File: src/rtl/debug_frame_rx_pkg.sv
// Shared debug-coprocessor definitions.
// Holds the request and reply sync words, the frame geometry, the command
// opcodes, the receiver FSM state encoding and the CRC16-CCITT byte step.
// Any frame that is checked against a reply-path CRC must use crc16_byte,
// so that both directions use the same polynomial and seed.
package debug_frame_rx_pkg;

  localparam int          DBG_DATA_WIDTH   = 8;
  localparam int          DBG_FRAME_LENGTH = 12;
  localparam int          DBG_SYNC_LEN     = 2;
  localparam int          DBG_CRC_LEN      = 2;
  localparam logic [15:0] DBG_REQ_SYNC     = 16'h5AA5;
  localparam logic [15:0] DBG_RPL_SYNC     = 16'hA55A;

  localparam logic [15:0] CRC16_POLY = 16'h1021;
  localparam logic [15:0] CRC16_INIT = 16'hFFFF;

  typedef enum logic [7:0] {
    OP_NOP       = 8'h00,
    OP_READ_MEM  = 8'h01,
    OP_WRITE_MEM = 8'h02,
    OP_READ_REG  = 8'h03,
    OP_WRITE_REG = 8'h04,
    OP_HALT      = 8'h10,
    OP_RESUME    = 8'h11,
    OP_STEP      = 8'h12
  } dbg_opcode_e;

  typedef enum logic [2:0] {
    S_HUNT  = 3'd0,
    S_SEED0 = 3'd1,
    S_SEED1 = 3'd2,
    S_BODY  = 3'd3,
    S_CRC   = 3'd4,
    S_CHECK = 3'd5
  } dfr_state_e;

  // One byte of CRC16-CCITT, MSB of the data first, no reflection.
  function automatic logic [15:0] crc16_byte(input logic [15:0] crc,
                                             input logic [7:0]  data);
    logic [15:0] c;
    c = crc;
    for (int i = 7; i >= 0; i--) begin
      if (c[15] ^ data[i]) c = {c[14:0], 1'b0} ^ CRC16_POLY;
      else                 c = {c[14:0], 1'b0};
    end
    return c;
  endfunction

endpackage

File: src/rtl/debug_frame_rx_crc.sv
// crc16_CCITT: byte-wide CRC16-CCITT engine shared with the reply path.
// Ports:
//   clk, rst_n   clock, asynchronous active-low reset (loads the seed)
//   sync_reset   reload the seed on the next edge (wins over crc_en)
//   crc_en       fold data_in into the running CRC on the next edge
//   data_in      byte to fold in
//   crc_out      running CRC register
module crc16_CCITT
  import debug_frame_rx_pkg::*;
(
  input  logic        clk,
  input  logic        rst_n,
  input  logic        sync_reset,
  input  logic        crc_en,
  input  logic [7:0]  data_in,
  output logic [15:0] crc_out
);

  logic [15:0] r_crc;

  always_ff @(posedge clk or negedge rst_n) begin
    if (!rst_n)          r_crc <= CRC16_INIT;
    else if (sync_reset) r_crc <= CRC16_INIT;
    else if (crc_en)     r_crc <= crc16_byte(r_crc, data_in);
  end

  assign crc_out = r_crc;

endmodule

File: src/rtl/debug_frame_rx.sv
// debug_frame_rx: request-frame receiver for the on-chip-debug path.
// Hunts for the 2-byte sync in the UART byte stream, collects command +
// payload, checks the trailing CRC16-CCITT (coverage: sync + body) and
// strobes the result to the command decoder.
// Ports:
//   clk, reset_n              clock, asynchronous active-low reset
//   uart_rx_valid/_data       one-cycle byte strobe and byte from the UART
//   frame_valid               one-cycle strobe, good frame, cmd/payload updated
//   frame_cmd, frame_payload  last good frame, held until the next one
//   crc_error                 one-cycle strobe, complete frame with bad CRC
//   timeout_error             one-cycle strobe, frame dropped on idle timeout
//   busy                      frame in progress (any state but S_HUNT)
//
// state   | meaning
// S_HUNT  | searching for sync, CRC engine held at seed
// S_SEED0 | fold sync high byte into CRC
// S_SEED1 | fold sync low byte into CRC
// S_BODY  | collecting command + payload bytes
// S_CRC   | collecting the two received CRC bytes, MSB first
// S_CHECK | compare CRC, emit outcome strobe, back to hunt
module debug_frame_rx
  import debug_frame_rx_pkg::*;
#(
  parameter int          DATA_WIDTH     = DBG_DATA_WIDTH,
  parameter int          FRAME_LENGTH   = DBG_FRAME_LENGTH,
  parameter int          SYNC_LEN       = DBG_SYNC_LEN,
  parameter int          CRC_LEN        = DBG_CRC_LEN,
  parameter logic [15:0] SYNC_WORD      = DBG_REQ_SYNC,
  parameter int          TIMEOUT_CYCLES = 65535
) (
  input  logic                                                   clk,
  input  logic                                                   reset_n,
  input  logic                                                   uart_rx_valid,
  input  logic [DATA_WIDTH-1:0]                                  uart_rx_data,
  output logic                                                   frame_valid,
  output logic [DATA_WIDTH-1:0]                                  frame_cmd,
  output logic [(FRAME_LENGTH-SYNC_LEN-CRC_LEN-1)*DATA_WIDTH-1:0] frame_payload,
  output logic                                                   crc_error,
  output logic                                                   timeout_error,
  output logic                                                   busy
);

  localparam int BODY_LEN = FRAME_LENGTH - SYNC_LEN - CRC_LEN;
  localparam int BODY_W   = BODY_LEN * DATA_WIDTH;
  localparam int PAY_W    = (BODY_LEN - 1) * DATA_WIDTH;
  localparam int CNT_W    = $clog2(BODY_LEN + 1);
  localparam int IDLE_W   = $clog2(TIMEOUT_CYCLES + 1);

  dfr_state_e                r_state, w_state_next;
  // The 16-bit sync history is {r_prev, current byte}; only the older half
  // needs storage because the match is taken on the strobe cycle itself.
  logic [DATA_WIDTH-1:0]     r_prev;
  logic [BODY_W-1:0]         r_body;
  logic [15:0]               r_crc_rx;
  logic [CNT_W-1:0]          r_cnt;
  logic [IDLE_W-1:0]         r_idle;
  logic                      r_frame_valid, r_crc_error, r_timeout_error;
  logic [DATA_WIDTH-1:0]     r_frame_cmd;
  logic [PAY_W-1:0]          r_frame_payload;

  logic                      w_timeout, w_sync_hit, w_in_frame;
  logic                      w_crc_sync_rst, w_crc_en;
  logic [DATA_WIDTH-1:0]     w_crc_data;
  logic [15:0]               w_crc_out;
  logic                      w_prev_clr, w_body_shift, w_crc_rx_shift;
  logic                      w_cnt_clr, w_cnt_inc, w_load_out;
  logic                      w_fv_next, w_ce_next, w_to_next;

  crc16_CCITT u_crc (
    .clk        (clk),
    .rst_n      (reset_n),
    .sync_reset (w_crc_sync_rst),
    .crc_en     (w_crc_en),
    .data_in    (w_crc_data),
    .crc_out    (w_crc_out)
  );

  assign w_in_frame = (r_state == S_BODY) || (r_state == S_CRC);
  // Timeout has priority over a byte arriving in the same cycle.
  assign w_timeout  = w_in_frame && (r_idle == IDLE_W'(TIMEOUT_CYCLES));
  assign w_sync_hit = uart_rx_valid && ({r_prev, uart_rx_data} == SYNC_WORD);

  always_comb begin
    w_state_next   = r_state;
    w_crc_sync_rst = 1'b0;
    w_crc_en       = 1'b0;
    w_crc_data     = uart_rx_data;
    w_prev_clr     = 1'b0;
    w_body_shift   = 1'b0;
    w_crc_rx_shift = 1'b0;
    w_cnt_clr      = 1'b0;
    w_cnt_inc      = 1'b0;
    w_load_out     = 1'b0;
    w_fv_next      = 1'b0;
    w_ce_next      = 1'b0;
    w_to_next      = 1'b0;
    case (r_state)
      S_HUNT: begin
        w_crc_sync_rst = 1'b1;
        if (w_sync_hit) w_state_next = S_SEED0;
      end
      S_SEED0: begin
        w_crc_en     = 1'b1;
        w_crc_data   = SYNC_WORD[15:8];
        w_state_next = S_SEED1;
      end
      S_SEED1: begin
        w_crc_en     = 1'b1;
        w_crc_data   = SYNC_WORD[7:0];
        w_cnt_clr    = 1'b1;
        w_state_next = S_BODY;
      end
      S_BODY: begin
        if (w_timeout) begin
          w_to_next    = 1'b1;
          w_prev_clr   = 1'b1;
          w_cnt_clr    = 1'b1;
          w_state_next = S_HUNT;
        end else if (uart_rx_valid) begin
          w_body_shift = 1'b1;
          w_crc_en     = 1'b1;
          if (r_cnt == CNT_W'(BODY_LEN - 1)) begin
            w_cnt_clr    = 1'b1;
            w_state_next = S_CRC;
          end else begin
            w_cnt_inc = 1'b1;
          end
        end
      end
      S_CRC: begin
        if (w_timeout) begin
          w_to_next    = 1'b1;
          w_prev_clr   = 1'b1;
          w_cnt_clr    = 1'b1;
          w_state_next = S_HUNT;
        end else if (uart_rx_valid) begin
          w_crc_rx_shift = 1'b1;
          if (r_cnt == CNT_W'(CRC_LEN - 1)) begin
            w_cnt_clr    = 1'b1;
            w_state_next = S_CHECK;
          end else begin
            w_cnt_inc = 1'b1;
          end
        end
      end
      S_CHECK: begin
        if (w_crc_out == r_crc_rx) begin
          w_fv_next  = 1'b1;
          w_load_out = 1'b1;
        end else begin
          w_ce_next = 1'b1;
        end
        w_prev_clr     = 1'b1;
        w_crc_sync_rst = 1'b1;
        w_state_next   = S_HUNT;
      end
      default: begin
        w_crc_sync_rst = 1'b1;
        w_state_next   = S_HUNT;
      end
    endcase
  end

  always_ff @(posedge clk or negedge reset_n) begin
    if (!reset_n) begin
      r_state         <= S_HUNT;
      r_prev          <= '0;
      r_body          <= '0;
      r_crc_rx        <= '0;
      r_cnt           <= '0;
      r_idle          <= '0;
      r_frame_valid   <= 1'b0;
      r_crc_error     <= 1'b0;
      r_timeout_error <= 1'b0;
      r_frame_cmd     <= '0;
      r_frame_payload <= '0;
    end else begin
      r_state         <= w_state_next;
      r_frame_valid   <= w_fv_next;
      r_crc_error     <= w_ce_next;
      r_timeout_error <= w_to_next;

      if (w_prev_clr)                               r_prev <= '0;
      else if (r_state == S_HUNT && uart_rx_valid) r_prev <= uart_rx_data;

      if (w_body_shift)   r_body   <= {r_body[BODY_W-DATA_WIDTH-1:0], uart_rx_data};
      if (w_crc_rx_shift) r_crc_rx <= {r_crc_rx[7:0], uart_rx_data};

      if (w_cnt_clr)      r_cnt <= '0;
      else if (w_cnt_inc) r_cnt <= r_cnt + CNT_W'(1);

      if (uart_rx_valid || w_timeout || !w_in_frame) r_idle <= '0;
      else                                           r_idle <= r_idle + IDLE_W'(1);

      if (w_load_out) begin
        r_frame_cmd     <= r_body[BODY_W-1 -: DATA_WIDTH];
        r_frame_payload <= r_body[PAY_W-1:0];
      end
    end
  end

  assign frame_valid   = r_frame_valid;
  assign crc_error     = r_crc_error;
  assign timeout_error = r_timeout_error;
  assign frame_cmd     = r_frame_cmd;
  assign frame_payload = r_frame_payload;
  assign busy          = (r_state != S_HUNT);

endmodule

File: config.mk
export PLATFORM = ihp-sg13g2
export DESIGN_NAME = debug_frame_rx
export DESIGN_NICKNAME = d
export VERILOG_FILES = /design/src/rtl/debug_frame_rx_pkg.sv /design/src/rtl/debug_frame_rx_crc.sv /design/src/rtl/debug_frame_rx.sv
export SDC_FILE = /design/constraint.sdc
export NUM_CORES = 1
export LEC_CHECK = 0
export ABC_AREA = 1
export BUFFER_PORTS_ARGS = -buffer_cell sg13g2_buf_2
export CORE_MARGIN = 24
export CORE_UTILIZATION = 60
export DETAILED_ROUTE_END_ITERATION = 16
export PLACE_DENSITY = 0.86
export SETUP_SLACK_MARGIN = 0.5
export SKIP_LAST_GASP = 1
export SLEW_MARGIN = 25
export SYNTH_ARGS = -nofsm -noshare
export SYNTH_HDL_FRONTEND = slang
export SYNTH_SLANG_ARGS = --single-unit
File: constraint.sdc
create_clock -name clk -period 2.5 [get_ports clk]
set_clock_uncertainty 0.1 [all_clocks]
set_input_delay 0.5 -clock clk [delete_from_list [all_inputs] [get_ports clk]]
set_output_delay 0.5 -clock clk [all_outputs]
set_load 0.02 [all_outputs]
* Word level (Yosys, flattened, before mapping)
Index checks and enable logic that the tools add are counted.
** Word-level totals
- Flip-flop bits (word level) :: 194
- Bits of input ports :: 11
- Output and inout bits :: 68
- Logic and storage cells :: 125
** Cells by class
- $add $sub $neg :: 2
- Eq/ne operators :: 16
- Multiplexer cells :: 64
- Bitwise gates (word level) :: 16
- Reductions and logical operators :: 15
** Operators with widths (count)
- 2-to-1 mux 16 bit :: 17
- 2-to-1 mux 13 bit :: 8
- NOT 3 bit :: 8
- 2-to-1 mux 1 bit :: 22
- 2-to-1 mux 3 bit :: 7
- adder 16 x 1 -> 16 bit, second input constant :: 1
- == test 16 x 15 -> 1 bit, second input constant :: 1
- == test 16 bit :: 1
- == test 16 bit, second input constant :: 1
- 2-to-1 mux 8 bit :: 2
- one-hot mux 8 bit (2 select lines) :: 1
- one-hot mux 3 bit (5 select lines) :: 1
- 2-to-1 mux 4 bit :: 2
- bitwise XOR 1 bit :: 8
- == test 3 x 2 -> 1 bit, second input constant :: 2
- == test 3 bit, second input constant :: 2
- != test 3 x 2 -> 1 bit, second input constant :: 2
- != test 3 bit, second input constant :: 2
- one-hot mux 1 bit (2 select lines) :: 3
- AND reduction 5 bit :: 1
- adder 4 x 1 -> 4 bit, second input constant :: 1
- == test 4 x 1 -> 1 bit, second input constant :: 1
- == test 4 x 3 -> 1 bit, second input constant :: 1
- nonzero test 2 bit :: 2
- 11 further kinds :: 16

* Depth between registers and ports, before layout
Gate-level depths: netlist of the first run.
- Word-level depth :: 35
- Mapped depth :: 13
- Gate-level depth less buffers :: 11

* By module
A second synthesis of the first run with hierarchy kept.
** Second synthesis, totals
- Cell total of the unflattened synthesis :: 891
- Area, all modules :: 15493.0 um^2
** By module, submodules not included
- debug_frame_rx :: times used 1, cells an instance 758, area an instance 13704.0 um^2, seq. area each 8720.0 um^2
- crc16_CCITT :: times used 1, cells an instance 133, area an instance 1789.0 um^2, seq. area each 783.8 um^2

* Worst setup path before layout of the first run
Ideal clock, no wire load.
- Path type :: register to register
- Start :: reg r_idle[0]
- End :: reg u_crc.r_crc[5] (netlist: u_crc.crc_out[5])
- Arrival :: 1.397 ns
- Data required time :: 2.278 ns
- Path slack :: 0.881 ns
- Stages on the path, launching flop included :: 13
- Buffers on the path :: 3
- Period minus slack after synthesis :: 1.619 ns
- Cell sequence :: dfrbpq_1 -> nand3_1 -> nor3_2 -> nand4_1 -> nor3_2 -> nand4_1 -> buf_4 -> nand3_1 -> buf_8 -> nand2_2 -> buf_8 -> nor2_1 -> a21oi_1
** Between the ends
- Word-level cells in the longest chain between the ends :: 5
** Ends and longest elaborated chain
- start, declared :: line debug_frame_rx.sv:56 : logic [IDLE_W-1:0] r_idle;
- start signal, assigned :: line debug_frame_rx.sv:193 : else r_idle <= r_idle + IDLE_W'(1);
- == test 16 bit :: line debug_frame_rx.sv:80 : assign w_timeout = w_in_frame && (r_idle == IDLE_W'(TIMEOUT_CYCLES));
- logical AND 1 bit :: line debug_frame_rx.sv:80
- 2-to-1 mux 1 bit
- one-hot mux 1 bit (2 select lines) :: line debug_frame_rx.sv:97 : case (r_state)
- != test 2 x 1 -> 1 bit (no line)
- end signal, assigned :: line debug_frame_rx_crc.sv:24 : else if (crc_en) r_crc <= crc16_byte(r_crc, data_in);
- end, declared :: line debug_frame_rx_crc.sv:19 : logic [15:0] r_crc;
No other way between the ends.
A chain may end at the register's enable or synchronous reset.

* Worst setup path after layout of the first run
- Start :: reg r_idle[0]
- End :: reg r_crc_rx[13]
** Between the ends
- Word-level cells in the longest chain between the ends :: 4
** Ends and longest elaborated chain
- == test 16 bit :: line debug_frame_rx.sv:80
- logical AND 1 bit :: line debug_frame_rx.sv:80
- 2-to-1 mux 1 bit :: line debug_frame_rx.sv:131 : if (w_timeout) begin
- 2-to-1 mux 1 bit :: line debug_frame_rx.sv:97
- end signal, assigned :: line debug_frame_rx.sv:187 : if (w_crc_rx_shift) r_crc_rx <= {r_crc_rx[7:0], uart_rx_data};
- end, declared :: line debug_frame_rx.sv:54 : logic [15:0] r_crc_rx;
No other way between the ends.

==> results summary, run 1 <==
At the pin with the least slew margin, the transition time is 0.2644 ns. The flip-flop cell with the highest count after synthesis is dfrbpq_1. The number of vias per cell after detailed routing is 6.002. The area after detailed placement came out at 16060 um2. Setup violations remaining at the end of the flow were counted as 0. The total leakage power is 565.2 nW. The commonest cells after synthesis are dfrbpq_1 (194), o21ai_1 (166), nand2_1 (161), inv_1 (115), nor2_1 (29). The count of different cell masters after synthesis came out at 27. In this run the remaining antenna-violating nets after routing total 0. The placeable core area is 24620 um2. After detailed routing, the average wire length per cell comes to 24.84 um. The max-slew violation total from the final report is 0.

The top cell type by area accounts for 62.52% of the synthesized area. The most frequent cell after synthesis is dfrbpq_1. The average instance in the mapped netlist occupies 18.05 um2.

The number of nets in the synthesized netlist came out at 853. The final reports fail on fanout limit. The number of hold-slack violations in the final timing report is 0. The synthesized instance count came out at 842. For this block, the routed nets add up to 25980 um of wire.

The pin count of the biggest net entering global routing is 17. The die outline height is 207.2 um. The final net count is 1057. The worst setup path is of the register to register kind. Clock tree synthesis selected as its root buffer the cell buf_8. The number of antenna violations at the first check in global routing came to 0. Hold repair after CTS inserted 0 buffers. For this run, design rule violations remaining after detail routing come to 0.

The mapped netlist covers 15200 um2. The number of rows in the core area came out at 41. The initial core utilization came out at 61.73%. For the worst setup path, the data required time is 2.65 ns. The number of standard cells in the final layout excluding fillers is 1046. The count of routing violations after the opening detailed-route iteration came out at 308.

The worst-case clock buffer depth came out at 3. The share of the yosys chip area belonging to registers came out at 62.52%. The tightest min-delay check is of the register to register type. The flop and latch count out of synthesis is 194. Sorting the synthesized cells by area gives the leading types as dfrbpq_1 (63%), o21ai_1 (9.9%), nand2_1 (7.7%). The number of H-tree branching levels came out at 5.

The tap cell count is 0. The number of top-level pins came out at 79. The power per cell area came out at 568.0 nW/um2. The worst relative slew slack is 89.45%. The number of iterations in the first detailed-routing pass is 4. Along the worst path, the maximum fanout reaches 7. The final worst hold slack is 0.1752 ns. The diode insertion count for antenna repair came out at 0. Routability-driven placement finished with a final weighted congestion of 0.5032.

For the final routed database, the setup TNS stands at 0 ns. Summed over all instances, the cell type with the most area after synthesis is dfrbpq_1. Summed over all nets, the switching power comes to 2.308 mW.

The category of the worst setup path launch point is a register. The endpoint arrival time on the critical path is 2.02 ns. From left edge to right edge, the die measures 207.2 um. The share of power burned in registers is 53.6%. Setup repair after global routing left no endpoint under its margin. The final cycle utilization of the critical path is 74.88%. The switching share of power is 22.82%. Across every metal layer, demand over resource in global routing totals 8.011%. Static timing analysis puts the maximum clock frequency at 0.5342 GHz. The max capacitance violation total is 0. The internal portion of total power is 7.807 mW. The clock-pin slew of the registers on the worst-case setup and hold paths came out at 0.03 ns. The maximum VDD drop is 0.005858 V. The wire length of the first global-routing pass came out at 40260 um. The clock period minus final worst setup slack is 1.872 ns. The combinational fraction of design power came out at 18.5%. After global routing the overflow that remains totals 0.

The final non-filler cell area came out at 17810 um2. The total of warnings raised by yosys came out at 1. At the end of the flow the core is filled with cells to 72.33%. The placed cell count is 975.

The final HPWL from detailed placement came out at 18850 um. The share of final-layout standard cells stronger than drive strength 1 is 15.68%. The via count of the first global-routing pass came out at 6176. The number of buffers added on ports came out at 78.

The number of sinks handled by clock tree synthesis came out at 194. The relative area change from synthesis to final layout came out at 17.16%. The endpoint class of the critical path is a register.

The clock network is responsible for 27.9% of the overall power. The die covers 42920 um2. The max-fanout violation count came out at 1. The later pin in the worst-skew pair is clocked with a latency of 0.37 ns.

The number of buffers inserted during clock tree synthesis is 49. The flow ran to the end, but the final reports show violations. Detailed routing inserted a total of 6278 vias.

TritonCTS built the clock tree.
-- power by group through the flow --
stage          Sequential [mW]  Clock [mW]  Combinational, mW
3_5_place_dp              5.45           0               1.75
6_report                  5.43        2.82               1.87
5_1_grt                   5.47        2.97               2.07
2_1_floorplan             5.37           0               1.47
4_1_cts                   5.42        2.84               1.78
3_3_place_gp              5.44           0               1.69
-- per-stage QoR --
stage	power (mW)	worst slack, ns
floorplan	6.837	0.8811
global placement	7.129	0.5593
detailed placement	7.202	0.4058
CTS	10.04	0.5180
global route	10.51	0.4667
finish	10.12	0.6280
-- sequential cells by signal, summed over array words and instances, names as in the netlist, 3 cells and up --
name / flops
frame_cmd: 8
frame_payload: 56
r_body: 64
r_cnt: 4
r_crc_rx: 16
r_idle: 16
r_prev: 8
r_state: 3
u_crc.crc_out: 16
-- area by class of cell --
cell class / count / area (um2)
clock buffers: 49 / 1504
clock inverters: 2 / 10.89
fillers: 989 / 6813
inverters: 115 / 626.0
multi-input cells: 492 / 4523
flip-flops and latches: 194 / 9506
repair buffers: 194 / 1640
-- cell families after synthesis --
group / share of synthesized area [%]
compound gates: 10.63
buf+inv: 7.747
xor+xnor: 3.629
simple gates: 13.80
mux: 1.671
flops: 62.52
-- worst max-delay path, cell delays in order (launching register included) --
cell,delay [ns]
dfrbpq_2,0.20
nand3_1,0.16
nor3_2,0.15
nand4_1,0.17
nor3_2,0.16
nand4_1,0.15
buf_2,0.14
nand3_1,0.13
buf_4,0.15
buf_1,0.09
mux2_1,0.15
-- timing repair --
item | 4_1_cts | 5_1_grt
gates resized for setup | 1 | 30
endpoints found under the setup margin | 14 | 116
hold endpoints to repair | 0 | 0
pin swaps | 1 | 5
setup buffers | 3 | 17
-- metal layers --
layer / GRT usage [%] / part of all wire (%) / routed length, um / up-vias
Metal3: 12.59 / 43 / 11220 / 163
Metal4: 0.1653 / 3.3 / 870 / 0
Metal2: 20.12 / 53 / 13890 / 2848
Metal5: 0 / 0 / 0 / -
Metal1: - / - / - / 3267
-- cell usage in the layout, fill, tap and decap left out, drive strengths merged --
cell    count
a21o        2
a21oi       7
a22oi       2
and2        1
buf       243
dfrbpq    194
inv       117
mux2       14
nand2     165
nand2b      2
nand3      26
nand3b      1
nand4       5
nor2       30
nor2b       5
nor3       22
nor4        5
o21ai     166
or3         1
xnor2      25
xor2       13
-- final timing paths --
| check | cells past startpoint | from | endpoint | slack [ns] |
|---|---|---|---|---|
| max | 10 | r_idle[0]$_DFF_PN0_ | r_crc_rx[13]$_DFFE_PN0P_ | 0.63 |
| min | 1 | r_idle[0]$_DFF_PN0_ | r_idle[0]$_DFF_PN0_ | 0.18 |
| max reg2reg | 10 | r_idle[0]$_DFF_PN0_ | r_crc_rx[13]$_DFFE_PN0P_ | 0.63 |
| min reg2reg | 1 | r_idle[0]$_DFF_PN0_ | r_idle[0]$_DFF_PN0_ | 0.18 |
| max in group asynchronous | 4 | reset_n | frame_payload[21]$_DFFE_PN0P_ | 1.35 |
| min in group asynchronous | 1 | reset_n | u_crc.crc_out[8]$_DFFE_PN1P_ | 0.26 |
Note: power is estimated with default switching activity, not from simulation.
==> inputs of run 2 (changes only) <==
Settings changed: CORE_UTILIZATION 60 to 53, PLACE_DENSITY 0.86 to 0.8.
Clock period 2.5 ns to 1.66 ns, I/O delays scaled along.
==> run 2 against run 1 <==
  * Die area is 10% higher
  * Critical endpoint is now r_idle[4]$_DFF_PN0_
  * Count of clock-buffer cells in the layout increased by 3
  * The flow finishes with violations (fanout limit, setup timing)
  * Highest routed layer is now Metal5
  * Combinational power rose by 130%
  * Largest power group unchanged
==> results summary, run 2 (same netlist as run 1, synthesis figures left out) <==
The flow ran to the end, but the final reports show violations. The final reports fail on fanout limit, setup timing. Relative to the synthesized area, the layout overhead comes to 48.21%.

The share of final-layout standard cells stronger than drive strength 1 is 39.43%. The clock-pin slew of the registers on the worst-case setup and hold paths came out at 0.03 ns. The worst setup path is launched from a register. The finished cells cover 22530 um2. Prior to clock tree synthesis, the placed netlist has a worst setup slack of -0.1069 ns. The slew at the pin with the worst max-slew slack is 0.2850 ns. The timing-limited maximum frequency is 0.5271 GHz. The later-pin clock latency in the skew report came out at 0.38 ns.

The post-route antenna net violation count is 0. In this run the static leakage power is 636.1 nW. The launch instance of the worst register-to-register path is r_idle[1]$_DFF_PN0_. The final HPWL from detailed placement came out at 19930 um. The placeable core area came out at 28100 um2.

The area after detailed placement is 16860 um2. The data required time at the worst endpoint is 1.80 ns. The count of routing violations after the opening detailed-route iteration is 689.

The final cycle utilization of the critical path came out at 114.3%. The die covers 47240 um2. The number of buffers inserted during clock tree synthesis came out at 49. The tap cell count came out at 0. The worst hold path terminates at r_prev[0]$_DFFE_PN0P_. The power per cell area came out at 762.9 nW/um2. The number of H-tree branching levels is 5. The via count of the first global-routing pass came to 6814.

The number of rows in the core area is 44. The number of flip-flops in the largest register is 64. The width of the die came out at 217.4 um. The worst relative slew slack came out at 88.64%. In this run the tool buffered the top-level ports with 78 buffer cells. The pin count of the biggest net entering global routing is 17. The max-fanout violation count came out at 1.

The origin of the worst min-delay path is uart_rx_data[0]. The wire length of the first global-routing pass is 47060 um. The final net count is 1172.

From bottom edge to top edge, the die measures 217.4 um. Routability-driven placement finished with a final weighted congestion of 0.5245. The maximum VDD drop came out at 0.01088 V. The number of top-level pins is 79.

The maximum fanout count along the critical path came out at 2. The total negative slack came out at -13.59 ns. The number of iterations in the first detailed-routing pass is 5. The aggregate global routing overflow is 0.

The path class of the tightest hold or removal check is primary input to register. The most common library cell in the layout ignoring fill and taps is o21ai_1. The average detailed-routed wire length per instance is 37.22 um. The critical path in this run is classified as register to register. The number of hold-slack violations in the final timing report came out at 0. The worst-case clock buffer depth is 3. The cell depth of the worst flop-to-flop path is 19. Once the floorplan was initialized, standard cells occupied 54.09% of the core.

The reg-to-reg endpoint is r_idle[4]$_DFF_PN0_. The worst hold path depth is 3. The final worst hold slack is 0.04148 ns. The clock period minus final worst setup slack is 1.897 ns. The wire length after detailed routing is 43320 um. The end-of-flow core utilization is 80.17%. In the post-route analysis, the smallest setup slack over all paths is -0.2372 ns. The worst-case register-to-register setup slack came out at -0.24 ns.

The global routing usage summed across all routing layers is 8.505%. STA classifies the critical path endpoint as a register. The total DRC errors in the routed layout came out at 0. The root buffer cell is buf_8. The max-slew violation total from the final report is 0. The max capacitance violation total came out at 0. The endpoint arrival time on the critical path is 2.03 ns. 0 antenna diodes ended up in the layout. In the layout the commonest cells are o21ai_1 (166), dfrbpq_1 (143), nand2_2 (128). Setup repair after global routing could not meet its margin everywhere. The number of sinks handled by clock tree synthesis came out at 194. The most flop-heavy register is r_body. The number of antenna violations at the first check in global routing is 0.

Setup violations remaining at the end of the flow were counted as 181. The TritonCTS clock tree is built. The number of vias per cell after detailed routing is 6.862. The number of vias in the routed layout is 7987.
run 2: changes by cell type in the layout (fill, tap and decap cells not counted), sizes merged:
| cell | change |
|---|---|
| buf | +118 |
run 2: per-layer routing:
| metal | share of wire, % | wire, um | global-route usage [%] | vias to the layer above |
|---|---|---|---|---|
| Metal1 | - | - | - | 3525 |
| Metal2 | 54 | 23590 | 22.71 | 3939 |
| Metal3 | 36 | 15800 | 12.21 | 517 |
| Metal4 | 9.0 | 3915 | 0.3143 | 6 |
| Metal5 | 0.032 | 14 | 0 | - |
run 2: final cells by class:
type	instances	area [um2]
Inverter	115	656.8
Clock inverter	2	10.89
Sequential cell	194	9596
Timing Repair Buffer	309	5614
Clock buffer	52	1526
Fill cell	773	5572
Multi-Input combinational cell	492	5126
run 2: power by group:
group	switching (mW)	total (mW)	internal (mW)
combinational	2.25	4.36	2.11
clock	1.61	4.50	2.89
sequential	0.533	8.33	7.79
total	4.39	17.2	12.8
run 2: worst max-delay path, cell delays in order (launching register included):
cell and delay, ns:
dfrbpq_2 0.19, nand3_1 0.17, buf_1 0.12, buf_1 0.07
buf_1 0.07, buf_1 0.07, buf_1 0.07, buf_1 0.07
buf_1 0.07, buf_1 0.08, buf_1 0.07, buf_1 0.06
buf_1 0.06, buf_1 0.07, buf_1 0.07, buf_2 0.07
buf_8 0.07, nor2_2 0.09, nor2_2 0.06, nor3_2 0.07
run 2: how the worst max path moves through the flow:
stage | start | to | slack (ns) | cells after the start
after floorplan | r_idle[1]$_DFF_PN0_ | u_crc.crc_out[5]$_DFFE_PN1P_ | 0.04 | 12
after global placement | r_idle[1]$_DFF_PN0_ | r_state[1]$_DFFE_PN0P_ | 0.1 | 10
after detailed placement | r_idle[1]$_DFF_PN0_ | r_body[39]$_DFFE_PN0P_ | -0.11 | 12
after CTS | r_idle[2]$_DFF_PN0_ | u_crc.crc_out[8]$_DFFE_PN1P_ | 0.01 | 10
after global routing | r_idle[1]$_DFF_PN0_ | r_idle[4]$_DFF_PN0_ | -0.34 | 19
final | r_idle[1]$_DFF_PN0_ | r_idle[4]$_DFF_PN0_ | -0.24 | 19
run 2: through the flow:
stage                     power, mW  cells
final                         17.19   1164
after global placement        11.00    998
after detailed placement      11.12    999
after CTS                     15.70   1113
after global routing          17.71   1164
after floorplan               10.42    842
run 2: what timing repair did:
item / 4_1_cts / 5_1_grt
gates resized for setup: 144 / 233
hold buffers: 0 / 0
setup buffers: 60 / 51
endpoints found under the setup margin: 198 / 226
cloned: 0 / 0
pin swaps: 26 / 28
==> inputs of run 3 (changes only) <==
Settings changed: CORE_UTILIZATION 53 to 58, PLACE_DENSITY 0.8 to 0.83.
Clock period 1.66 ns to 1.84 ns, I/O delays scaled along.
==> run 3 against run 2 <==
  * The flow still finishes with violations (fanout limit, setup timing)
  * Worst setup slack worse by 0.14 ns
  * Routed wire length is 24% higher
  * Cell count is 0.95% lower
  * Combinational power is 5.0% higher
  * Via count is 11% higher
  * Fmax is 14% lower
  * Final area is 0.94% higher
  * Sequential power is 8.8% lower
  * Critical path depth is 6 lower
  * Largest cell class unchanged
==> results summary, run 3 (same netlist as run 1, synthesis figures left out) <==
The number of antenna violations at the first check in global routing came to 0. The number of vias in the routed layout came out at 8881. The max-slew violation total from the final report came out at 0.

The end-of-flow core utilization came out at 88.55%. The worst setup path is captured at a register. The average detailed-routed wire length per instance is 46.77 um.

The first global-routing pass estimated 60650 um of wire. The power per cell area came out at 718.1 nW/um2. TritonCTS built the clock tree. The setup-violating endpoint count in the final report came out at 165.

The later-pin clock latency in the skew report is 0.39 ns. The aggregate global routing overflow came out at 0. The via count of the first global-routing pass was 7623. The checks that failed: fanout limit, setup timing.

The number of buffers added on ports is 78. For this run, the number of standard cells in the final layout without fillers is 1153. The relative area change from synthesis to final layout came out at 49.61%.

The endpoint arrival time on the critical path came out at 2.33 ns. The pin count of the biggest net entering global routing came out at 17. The number of hold-slack violations in the final timing report is 0.

The placed cell count came out at 993. The register with the most flip-flops in the layout has 64 of them. The final net count came out at 1163. Static timing analysis puts the maximum clock frequency at 0.4513 GHz. The post-route antenna net violation count came out at 0. The completed layout was analyzed and its total power is 16.33 mW. The area after detailed placement came out at 16420 um2. The final HPWL from detailed placement came out at 19510 um. Buffers inserted during clock tree synthesis total 49. The path type of the worst min-delay path is primary input to register. The final weighted congestion of routability-driven global placement is 0.5291. The final non-filler cell area is 22740 um2. The slew at the pin with the worst max-slew slack came out at 0.3080 ns. The count of routing violations after the opening detailed-route iteration came out at 1270. The initial core utilization is 59.19%. The maximum VDD drop is 0.009163 V.

The tap cell count is 0. The total DRC errors in the routed layout is 0. The die outline height is 209.9 um. The worst setup path is of the register to register kind. The pre-antenna-repair detailed-routing pass consisted of 5 iterations. The number of sinks handled by clock tree synthesis came out at 194. Leaving out fill and tap cells, the most frequent cell in the layout is dfrbpq_1.

The global routing usage summed across all routing layers is 12.03%. Wires add up to 53920 um. The count of hold-fix buffers inserted at cts is 0. The number of rows in the core area is 42. The total negative slack came out at -34.91 ns. The data required time at the worst endpoint is 1.95 ns. The clock period minus final worst setup slack came out at 2.216 ns.

The smallest setup slack after layout came out at -0.3759 ns. In this run the tightest slew margin relative to its limit is 87.72%. The worst-case register-to-register setup slack came out at -0.38 ns.

At the placement stage, the worst setup path has a slack of 0.006296 ns. The run finished, with violations left. Clock tree synthesis selected as its root buffer the cell buf_8.

Leaving out fill and tap cells, the most frequent cells in the layout are dfrbpq_1 (179), o21ai_1 (166), nand2_2 (120). The post-route netlist has 37.64% of its cells at a drive strength greater than 1. The fill cell instance count of the final layout is 443.

The die footprint came out at 44050 um2. The repair_antennas step left the layout with diodes totalling 0. The most flop-heavy register is r_body. The width of the die is 209.9 um. Across all hold checks on the routed design, the worst slack comes to 0.08550 ns.

The max-fanout violation count was 1. The final critical path takes up 120.4% of the cycle. The worst setup path is launched from a register. In this run the worst path has a maximum fanout of 8.

The max capacitance violation total is 0. The total leakage power is 496.2 nW. Setup repair after global routing could not meet its margin everywhere. The number of vias per cell after detailed routing is 7.703.

The number of H-tree branching levels came out at 5. After clock tree synthesis, the clock-pin slew on the worst setup and hold paths is 0.03 ns. The worst-case clock buffer depth is 3. The floorplan step defined a core boundary enclosing 25680 um2. The number of top-level pins is 79.
run 3: cell types whose count changed in the layout (fill, tap and decap cells not counted), moves of 4 or more:
cell / delta
dfrbpq_1: +36
dfrbpq_2: -36
buf_8: -33
buf_2: +30
buf_1: -27
buf_16: +23
nand2_1: +8
nand2_2: -8
a21oi_1: -4
a21oi_2: +4
buf_4: -4
run 3: layer usage:
metal | vias to the layer above | wire [um] | GRT usage (%)
Metal5 | - | 184 | 0
Metal4 | 34 | 8502 | 1.172
Metal3 | 982 | 19510 | 16.15
Metal2 | 4353 | 25720 | 32.81
Metal1 | 3512 | - | -
run 3: final cells by class:
cell class / count / area, um2 / area share [%]
flip-flops and latches: 194 / 9531 / 41.91
clock buffers: 50 / 1511 / 6.646
inverters: 115 / 655.0 / 2.880
clock inverters: 2 / 10.89 / 0.04787
repair buffers: 300 / 5911 / 25.99
multi-input cells: 492 / 5122 / 22.52
run 3: worst paths after layout:
check                                                   from                            to  cells past startpoint
worst max-delay path                     r_idle[1]$_DFF_PN0_  u_crc.crc_out[1]$_DFFE_PN1P_                     13
worst min-delay path                         uart_rx_data[0]         r_prev[0]$_DFFE_PN0P_                      3
worst max register to register           r_idle[1]$_DFF_PN0_  u_crc.crc_out[1]$_DFFE_PN1P_                     13
worst min register to register  frame_payload[6]$_DFFE_PN0P_  frame_payload[6]$_DFFE_PN0P_                      2
max in group asynchronous                            reset_n       r_crc_rx[0]$_DFFE_PN0P_                      4
min in group asynchronous                            reset_n  u_crc.crc_out[8]$_DFFE_PN1P_                      1
run 3: what timing repair did:
item / 4_1_cts / 5_1_grt
setup buffers: 67 / 41
pin swaps: 35 / 38
endpoints found under the setup margin: 193 / 194
resized for setup: 308 / 139
run 3: power breakdown:
| group | switching [mW] | total (mW) | internal [mW] |
|---|---|---|---|
| combinational | 2.45 | 4.58 | 2.14 |
| clock | 1.55 | 4.15 | 2.60 |
| sequential | 0.576 | 7.60 | 7.02 |
| total | 4.57 | 16.3 | 11.8 |
run 3: worst max-delay path, cell delays in order (launching register included):
cell,delay [ns]
dfrbpq_2,0.21
nand3_1,0.18
nor3_2,0.15
nand4_1,0.19
buf_2,0.14
nor3_2,0.12
nand4_1,0.19
buf_1,0.12
nand3_1,0.09
buf_8,0.12
nand2_2,0.06
buf_8,0.11
buf_16,0.09
o21ai_1,0.16
